### config.mk
export PLATFORM = ihp-sg13g2
export DESIGN_NAME = window_mac_flat
export DESIGN_NICKNAME = d
export VERILOG_FILES = /design/src/rtl/window_mac_if.sv /design/src/rtl/window_mac.sv /design/src/flat_wrapper.sv
export SDC_FILE = /design/constraint.sdc
export NUM_CORES = 1
export LEC_CHECK = 0
export CAP_MARGIN = 20
export CORE_MARGIN = 20
export CORE_UTILIZATION = 33
export CTS_CLUSTER_SIZE = 7
export DETAILED_ROUTE_END_ITERATION = 6
export DONT_BUFFER_PORTS = 1
export PLACE_DENSITY = 0.44
export SETUP_SLACK_MARGIN = 0.15
export SLEW_MARGIN = 0
export SYNTH_ARGS = -nofsm -noshare
export SYNTH_HDL_FRONTEND = slang
export SYNTH_SLANG_ARGS = --single-unit
export TNS_END_PERCENT = 100
### constraint.sdc
create_clock -name clk -period 4.7 [get_ports clk]
set_input_delay 0.94 -clock clk [delete_from_list [all_inputs] [get_ports clk]]
set_output_delay 0.94 -clock clk [all_outputs]
set_load 0.01 [all_outputs]
### src/rtl/window_mac_if.sv
// Purpose: window request/capture stream and result stream of window_mac bundled as one port.
// Latency: none (wires only).
// Backpressure: none; next_window paces upstream, result stream is a one-cycle strobe with no ready.
//
// Ports/signals:
//   window_flat  : K packed signed elements, element n at [n*DATA_WIDTH +: DATA_WIDTH]
//   window_valid : one-cycle pulse qualifying window_flat
//   next_window  : request for the next window (high only while waiting for one)
//   result       : signed result, held until the next strobe
//   result_valid : one-cycle strobe qualifying result/result_row/result_col
//   result_row/result_col : output-map coordinates of result
// modport master = upstream/consumer side, modport slave = the MAC engine.

interface window_mac_if #(
   parameter int DATA_WIDTH = 8,
   parameter int K          = 9,
   parameter int ACC_WIDTH  = 20,
   parameter int ROW_W      = 3,
   parameter int COL_W      = 3
);
   logic [DATA_WIDTH*K-1:0]      window_flat;
   logic                         window_valid;
   logic                         next_window;
   logic signed [ACC_WIDTH-1:0]  result;
   logic                         result_valid;
   logic [ROW_W-1:0]             result_row;
   logic [COL_W-1:0]             result_col;

   modport master (
      output window_flat, window_valid,
      input  next_window, result, result_valid, result_row, result_col
   );

   modport slave (
      input  window_flat, window_valid,
      output next_window, result, result_valid, result_row, result_col
   );
endinterface

### src/rtl/window_mac.sv
// Purpose: sequential KxK window dot product (one MAC per cycle) + bias + optional ReLU over an OUT_H x OUT_W map.
// Latency: result_valid K+1 cycles after the edge that samples window_valid; K+2 cycles per result plus upstream delay.
// Backpressure: requests windows with registered next_window; window_valid outside the request state is ignored.
//
// Ports:
//   clk, rst     : single clock, synchronous active-high reset
//   start        : starts a run; kernel_flat and bias are latched in that cycle
//   kernel_flat  : K packed signed kernel elements (same packing as windows)
//   bias         : signed bias added to each result
//   busy         : high whenever the engine is not idle
//   all_done     : one-cycle pulse in the cycle after the final result strobe
//   win_if       : window request/capture and result stream (slave side)

module window_mac #(
   parameter int DATA_WIDTH = 8,
   parameter int K_H        = 3,
   parameter int K_W        = 3,
   parameter int OUT_H      = 6,
   parameter int OUT_W      = 6,
   parameter int ACC_WIDTH  = 20,
   parameter int RELU       = 1
) (
   input  logic                                clk,
   input  logic                                rst,
   input  logic                                start,
   input  logic [DATA_WIDTH*K_H*K_W-1:0]       kernel_flat,
   input  logic signed [ACC_WIDTH-1:0]         bias,
   output logic                                busy,
   output logic                                all_done,
   window_mac_if.slave                         win_if
);

   localparam int K     = K_H * K_W;
   localparam int KW    = DATA_WIDTH * K;
   localparam int PW    = 2 * DATA_WIDTH;
   localparam int IDX_W = (K > 1)     ? $clog2(K)     : 1;
   localparam int ROW_W = (OUT_H > 1) ? $clog2(OUT_H) : 1;
   localparam int COL_W = (OUT_W > 1) ? $clog2(OUT_W) : 1;

   localparam logic [IDX_W-1:0] IDX_LAST = IDX_W'(K - 1);
   localparam logic [ROW_W-1:0] ROW_LAST = ROW_W'(OUT_H - 1);
   localparam logic [COL_W-1:0] COL_LAST = COL_W'(OUT_W - 1);

   typedef enum logic [2:0] {
      S_IDLE = 3'd0,
      S_REQ  = 3'd1,
      S_MAC  = 3'd2,
      S_OUT  = 3'd3,
      S_DONE = 3'd4
   } state_t;

   state_t                      state_q, state_d;
   logic [KW-1:0]               ker_q, ker_d;
   logic signed [ACC_WIDTH-1:0] bias_q, bias_d;
   logic [KW-1:0]               win_q, win_d;
   logic signed [ACC_WIDTH-1:0] acc_q, acc_d;
   logic [IDX_W-1:0]            idx_q, idx_d;
   logic [ROW_W-1:0]            row_q, row_d;
   logic [COL_W-1:0]            col_q, col_d;

   logic                        next_window_q, next_window_d;
   logic signed [ACC_WIDTH-1:0] result_q, result_d;
   logic                        result_valid_q, result_valid_d;
   logic [ROW_W-1:0]            result_row_q, result_row_d;
   logic [COL_W-1:0]            result_col_q, result_col_d;
   logic                        busy_q, busy_d;
   logic                        all_done_q, all_done_d;

   // Element pair selected by idx, sign-extended to product width. The low PW
   // bits of an unsigned multiply of sign-extended operands equal the signed product.
   logic [DATA_WIDTH-1:0]       win_elem, ker_elem;
   logic [PW-1:0]               win_ext, ker_ext, prod;
   logic signed [ACC_WIDTH-1:0] prod_ext;

   always_comb begin
      win_elem = win_q[int'(idx_q) * DATA_WIDTH +: DATA_WIDTH];
      ker_elem = ker_q[int'(idx_q) * DATA_WIDTH +: DATA_WIDTH];
      win_ext  = {{DATA_WIDTH{win_elem[DATA_WIDTH-1]}}, win_elem};
      ker_ext  = {{DATA_WIDTH{ker_elem[DATA_WIDTH-1]}}, ker_elem};
      prod     = win_ext * ker_ext;
      prod_ext = {{(ACC_WIDTH-PW){prod[PW-1]}}, prod};
   end

   always_comb begin
      state_d      = state_q;
      ker_d        = ker_q;
      bias_d       = bias_q;
      win_d        = win_q;
      acc_d        = acc_q;
      idx_d        = idx_q;
      row_d        = row_q;
      col_d        = col_q;
      result_d     = result_q;
      result_row_d = result_row_q;
      result_col_d = result_col_q;

      case (state_q)
         S_IDLE: begin
            if (start) begin
               ker_d   = kernel_flat;
               bias_d  = bias;
               row_d   = '0;
               col_d   = '0;
               idx_d   = '0;
               state_d = S_REQ;
            end
         end
         S_REQ: begin
            if (win_if.window_valid) begin
               win_d   = win_if.window_flat;
               acc_d   = bias_q;
               idx_d   = '0;
               state_d = S_MAC;
            end
         end
         S_MAC: begin
            // Wraps modulo 2^ACC_WIDTH by construction.
            acc_d = acc_q + prod_ext;
            if (idx_q == IDX_LAST) begin
               idx_d   = '0;
               state_d = S_OUT;
            end else begin
               idx_d = idx_q + IDX_W'(1);
            end
         end
         S_OUT: begin
            result_d     = ((RELU != 0) && acc_q[ACC_WIDTH-1]) ? '0 : acc_q;
            result_row_d = row_q;
            result_col_d = col_q;
            if (col_q != COL_LAST) begin
               col_d = col_q + COL_W'(1);
            end else begin
               col_d = '0;
               row_d = row_q + ROW_W'(1);
            end
            state_d = ((row_q == ROW_LAST) && (col_q == COL_LAST)) ? S_DONE : S_REQ;
         end
         S_DONE: begin
            state_d = S_IDLE;
         end
         default: begin
            state_d = S_IDLE;
         end
      endcase

      // next_window/busy track the state being entered so next_window is high
      // exactly while in REQ. result_valid/all_done are decoded from the state
      // being left, so the strobe lands K+1 cycles after capture and all_done
      // follows the final strobe.
      next_window_d  = (state_d == S_REQ);
      busy_d         = (state_d != S_IDLE);
      result_valid_d = (state_q == S_OUT);
      all_done_d     = (state_q == S_DONE);
   end

   always_ff @(posedge clk) begin
      if (rst) begin
         state_q        <= S_IDLE;
         ker_q          <= '0;
         bias_q         <= '0;
         win_q          <= '0;
         acc_q          <= '0;
         idx_q          <= '0;
         row_q          <= '0;
         col_q          <= '0;
         next_window_q  <= 1'b0;
         result_q       <= '0;
         result_valid_q <= 1'b0;
         result_row_q   <= '0;
         result_col_q   <= '0;
         busy_q         <= 1'b0;
         all_done_q     <= 1'b0;
      end else begin
         state_q        <= state_d;
         ker_q          <= ker_d;
         bias_q         <= bias_d;
         win_q          <= win_d;
         acc_q          <= acc_d;
         idx_q          <= idx_d;
         row_q          <= row_d;
         col_q          <= col_d;
         next_window_q  <= next_window_d;
         result_q       <= result_d;
         result_valid_q <= result_valid_d;
         result_row_q   <= result_row_d;
         result_col_q   <= result_col_d;
         busy_q         <= busy_d;
         all_done_q     <= all_done_d;
      end
   end

   assign win_if.next_window  = next_window_q;
   assign win_if.result       = result_q;
   assign win_if.result_valid = result_valid_q;
   assign win_if.result_row   = result_row_q;
   assign win_if.result_col   = result_col_q;
   assign busy                = busy_q;
   assign all_done            = all_done_q;

endmodule

### src/flat_wrapper.sv
// flat-port wrapper written by rule: the top's interface ports become plain ports
module window_mac_flat 
#(
   parameter int DATA_WIDTH = 8,
   parameter int K_H        = 3,
   parameter int K_W        = 3,
   parameter int OUT_H      = 6,
   parameter int OUT_W      = 6,
   parameter int ACC_WIDTH  = 20,
   parameter int RELU       = 1
)
  (clk, rst, start, kernel_flat, bias, busy, all_done, win_if_window_flat, win_if_window_valid, win_if_next_window, win_if_result, win_if_result_valid, win_if_result_row, win_if_result_col);
  window_mac_if #(.DATA_WIDTH(DATA_WIDTH), .K((9)), .ACC_WIDTH(ACC_WIDTH), .ROW_W(3), .COL_W(3)) win_if_i ();
  input  logic clk;
  input  logic rst;
  input  logic start;
  input  logic [DATA_WIDTH*K_H*K_W-1:0] kernel_flat;
  input  logic signed [ACC_WIDTH-1:0] bias;
  output logic busy;
  output logic all_done;
  input wire logic [$bits(win_if_i.window_flat)-1:0] win_if_window_flat;
  input wire logic [$bits(win_if_i.window_valid)-1:0] win_if_window_valid;
  output wire logic [$bits(win_if_i.next_window)-1:0] win_if_next_window;
  output wire logic [$bits(win_if_i.result)-1:0] win_if_result;
  output wire logic [$bits(win_if_i.result_valid)-1:0] win_if_result_valid;
  output wire logic [$bits(win_if_i.result_row)-1:0] win_if_result_row;
  output wire logic [$bits(win_if_i.result_col)-1:0] win_if_result_col;
  assign win_if_i.window_flat = win_if_window_flat;
  assign win_if_i.window_valid = win_if_window_valid;
  assign win_if_next_window = win_if_i.next_window;
  assign win_if_result = win_if_i.result;
  assign win_if_result_valid = win_if_i.result_valid;
  assign win_if_result_row = win_if_i.result_row;
  assign win_if_result_col = win_if_i.result_col;
  window_mac #(.DATA_WIDTH(DATA_WIDTH), .K_H(K_H), .K_W(K_W), .OUT_H(OUT_H), .OUT_W(OUT_W), .ACC_WIDTH(ACC_WIDTH), .RELU(RELU)) u_core (.clk(clk), .rst(rst), .start(start), .kernel_flat(kernel_flat), .bias(bias), .busy(busy), .all_done(all_done), .win_if(win_if_i));
endmodule
==> results.cfg <==
[layout]
final_cell_mix = nand2_1, a21oi_1, dfrbpq_1, tiehi
nFillCells = 5730
n_antenna_cell = 0
area_growth_pct = 9.80
nNetsFinal = 2471
final_common_cell = nand2_1
drive_gt1_frac = 0.0359

[detailed_routing]
drt-vias-per-instance = 6.19
wirelength_um = 73100
num_vias = 14293
wire_per_inst_um = 31.7
drt_first_pass_iters = 5
drc = 0
drtIter0Drc = 679
antenna_left = 0

[worst_hold_path]
min_path_type = flip-flop to flip-flop
hp-start = u_core.bias_q[13]
hold-path-endpoint = u_core.bias_q[13]
holdPathStages = 2

[sta]
hold_viol_final = 0
finalMaxSlewViolations = 0
hold_slack_ns = 0.295
layout_min_cycle_time_ns = 4.14
relSlewSlack = 0.499
setup_tns_ns = 0
setup_viol = 0
clock_skew_ns = 0.0164
fanout_violations = 0
worstMarginPinSlew_ns = 1.26
fin_crit_sh = 0.881
rsz0062_at_grt = false
timing.fmax_ghz = 0.241

[critical_path]
worstPathMaxFanout = 8
slowest_stage = a221oi_1
crit_top_cell = xor2_1
critPathKind = flip-flop to flip-flop
worstSetupEndpointType = flip-flop
rr_worst_depth = 23
start_kind = flip-flop
r2r-start = u_core.idx_q[0]
r2r_slack_ns = 0.56
critPathArrivalTime_ns = 4.29
r2r-end = u_core.acc_q[18]
critPathMaxStageDelay_ns = 0.35
cp_cell_sequence = nor3_2 > and2_1 > buf_1 > buf_1 > nand2_2 > a221oi_1 > xor2_1 > xnor2_1 > nor2_1 > a21oi_1 > mux2_1 > xnor2_1 > xor2_1 > xor2_1 > nand2_2 > a21oi_2 > nand3b_1 > o21ai_1 > o21ai_1 > nand4_1 > nand3_1 > a21oi_1 > nor3_2
required_ns = 4.84

[synthesis]
synth_seq_cells = 226
synth_area_sq_um = 29500
synth-main-ff-cell = dfrbpq_1
ys_warn_count = 1
syn_avg_cell_area_sq_um = 13.9
synthesis.instances = 2119
yosysSeqAreaShare = 0.375
synth_cell_types = 36

[clock_tree]
clk_latency_ns = 0.28
cts_sinks = 226
cts_hold_buf = 0
numCtsBuffers = 42
cts_max_level = 3
clk_pin_slew_ns = 0.02
cts_tree = done
clockBufferDepth = 3
cts-root-buf = buf_16

[floorplanning]
start_util = 0.336
tap_cells = 0
rows = 78
die_h_um = 339
io_pins = 198
core_sq_um = 88000
dieArea_sq_um = 115000
die_w_um = 339

[global_routing]
grt_pass1_vias = 14770
antenna_found_initial = 1
grt_max_degree = 209
globalRouteOverflowTotal = 0
grt_pass1_wl_um = 108000
track_usage = 0.0815

[placement]
gp_congestion = 0.541
portBuffers = 0
dpl.hpwl_um = 59200

[pwr]
power.density_nw_per_um2 = 168
vdd_ir_drop_max_v = 0.00219
power.leakage_nw = 3600

[run]
max_cap_viol_count = 0

[run_status]
outcome = complete, no violations
-- report_power, final --
group | internal (mW) | total (mW) | switching [mW]
Sequential | 2.71 | 2.75 | 0.0414
Combinational | 0.165 | 0.453 | 0.287
Clock | 1.54 | 2.24 | 0.694
Total | 4.42 | 5.45 | 1.02
-- layout make-up --
cell class	instances	area (sq um)	area share
multi-input combinational	1622	16100	0.498
sequential	226	11100	0.341
inverter	42	229	0.00705
tie	227	1650	0.0508
clock buffer	50	2270	0.0699
timing repair buffer	142	1070	0.0329
-- registers in the layout, indices dropped and copies added, names as in the netlist --
signal / cells
u_core.win_if.result_col: 3
u_core.win_if.result_row: 3
u_core.win_q: 72
u_core.busy: 1
u_core.state_q: 3
u_core.col_q: 3
u_core.win_if.result: 19
u_core.win_if.result_valid: 1
u_core.idx_q: 4
u_core.all_done: 1
u_core.acc_q: 20
u_core.row_q: 3
u_core.bias_q: 20
u_core.ker_q: 72
u_core.win_if.next_window: 1
-- critical path, delay by kind of cell (launching register included) --
| family | cells | cell delay, ns |
|---|---|---|
| and+or+nand+nor | 9 | 1.27 |
| xor gates and xnor gates | 5 | 1.07 |
| AOI/OAI and AO/OA | 6 | 0.88 |
| buffers and inverters | 2 | 0.41 |
| DFF | 1 | 0.25 |
| muxes | 1 | 0.12 |
-- layer usage --
metal	wire (um)	global-route usage
Metal4	2190	0.00135
Metal5	26	0
Metal3	34400	0.138
Metal2	36500	0.192
-- how the worst max path moves through the flow --
stage                                from               end  slack [ns]  depth (start not counted)
after global routing      u_core.idx_q[0]  u_core.acc_q[19]        0.16                         23
after CTS                 u_core.idx_q[2]  u_core.acc_q[16]        0.34                         23
after detailed placement  u_core.idx_q[2]  u_core.acc_q[16]        0.38                         23
final                     u_core.idx_q[0]  u_core.acc_q[18]        0.56                         23
after global placement    u_core.idx_q[2]  u_core.acc_q[18]        0.44                         23
after floorplan           u_core.idx_q[0]  u_core.acc_q[16]        1.44                         28
-- through the flow --
step           instance area [sq um]  power, mW  setup WS (ns)   util  cells
6_report                       32400       5.45          0.558  0.368   2309
5_1_grt                        32400       5.62          0.156  0.368   2309
4_1_cts                        32300       5.48          0.340  0.367   2301
3_5_place_dp                   30100       3.23          0.376  0.341   2251
3_3_place_gp                   30100       3.23          0.437  0.341   2251
2_1_floorplan                  31200       3.12           1.44      -   2344
-- cells by family after synthesis --
family	after synthesis	synth area share
other	2	0.000492
AO/OA/AOI/OAI	548	0.184
flip-flops	226	0.375
AND/OR/NAND/NOR	856	0.237
buffers and inverters	269	0.0786
multiplexers	69	0.0519
XOR/XNOR	149	0.0732
-- repair_timing --
action                     4_1_cts  5_1_grt
gates resized for setup          0        6
setup buffers                    0        8
setup endpoints to repair        0        8
-- cells in the mapped netlist (2+ instances only) --
library cell,count,share of area
and4_1,5,0.0025
nor2_1,131,0.032
or4_1,10,0.0049
nand2b_1,25,0.0077
nor2b_1,14,0.0043
nand3b_1,16,0.0069
nand2_2,7,0.0026
mux4_1,14,0.018
buf_1,162,0.040
or3_1,12,0.0052
nor3_1,28,0.0086
buf_2,33,0.010
a22oi_1,91,0.033
xor2_1,28,0.014
a221oi_1,16,0.0079
dfrbpq_1,226,0.37
buf_16,2,0.0031
a21oi_1,288,0.088
or2_1,19,0.0058
inv_1,42,0.0077
nor3_2,2,0.0011
a21o_1,43,0.018
and2_1,26,0.0080
and3_1,11,0.0047
nand3_1,45,0.014
buf_4,20,0.0098
mux2_1,55,0.034
a21oi_2,10,0.0049
nand4_1,26,0.0096
o21ai_1,100,0.031
buf_8,10,0.0080
nor4_1,12,0.0044
xnor2_1,121,0.059
nand2_1,467,0.11
Power figures use the tool's default switching activity.
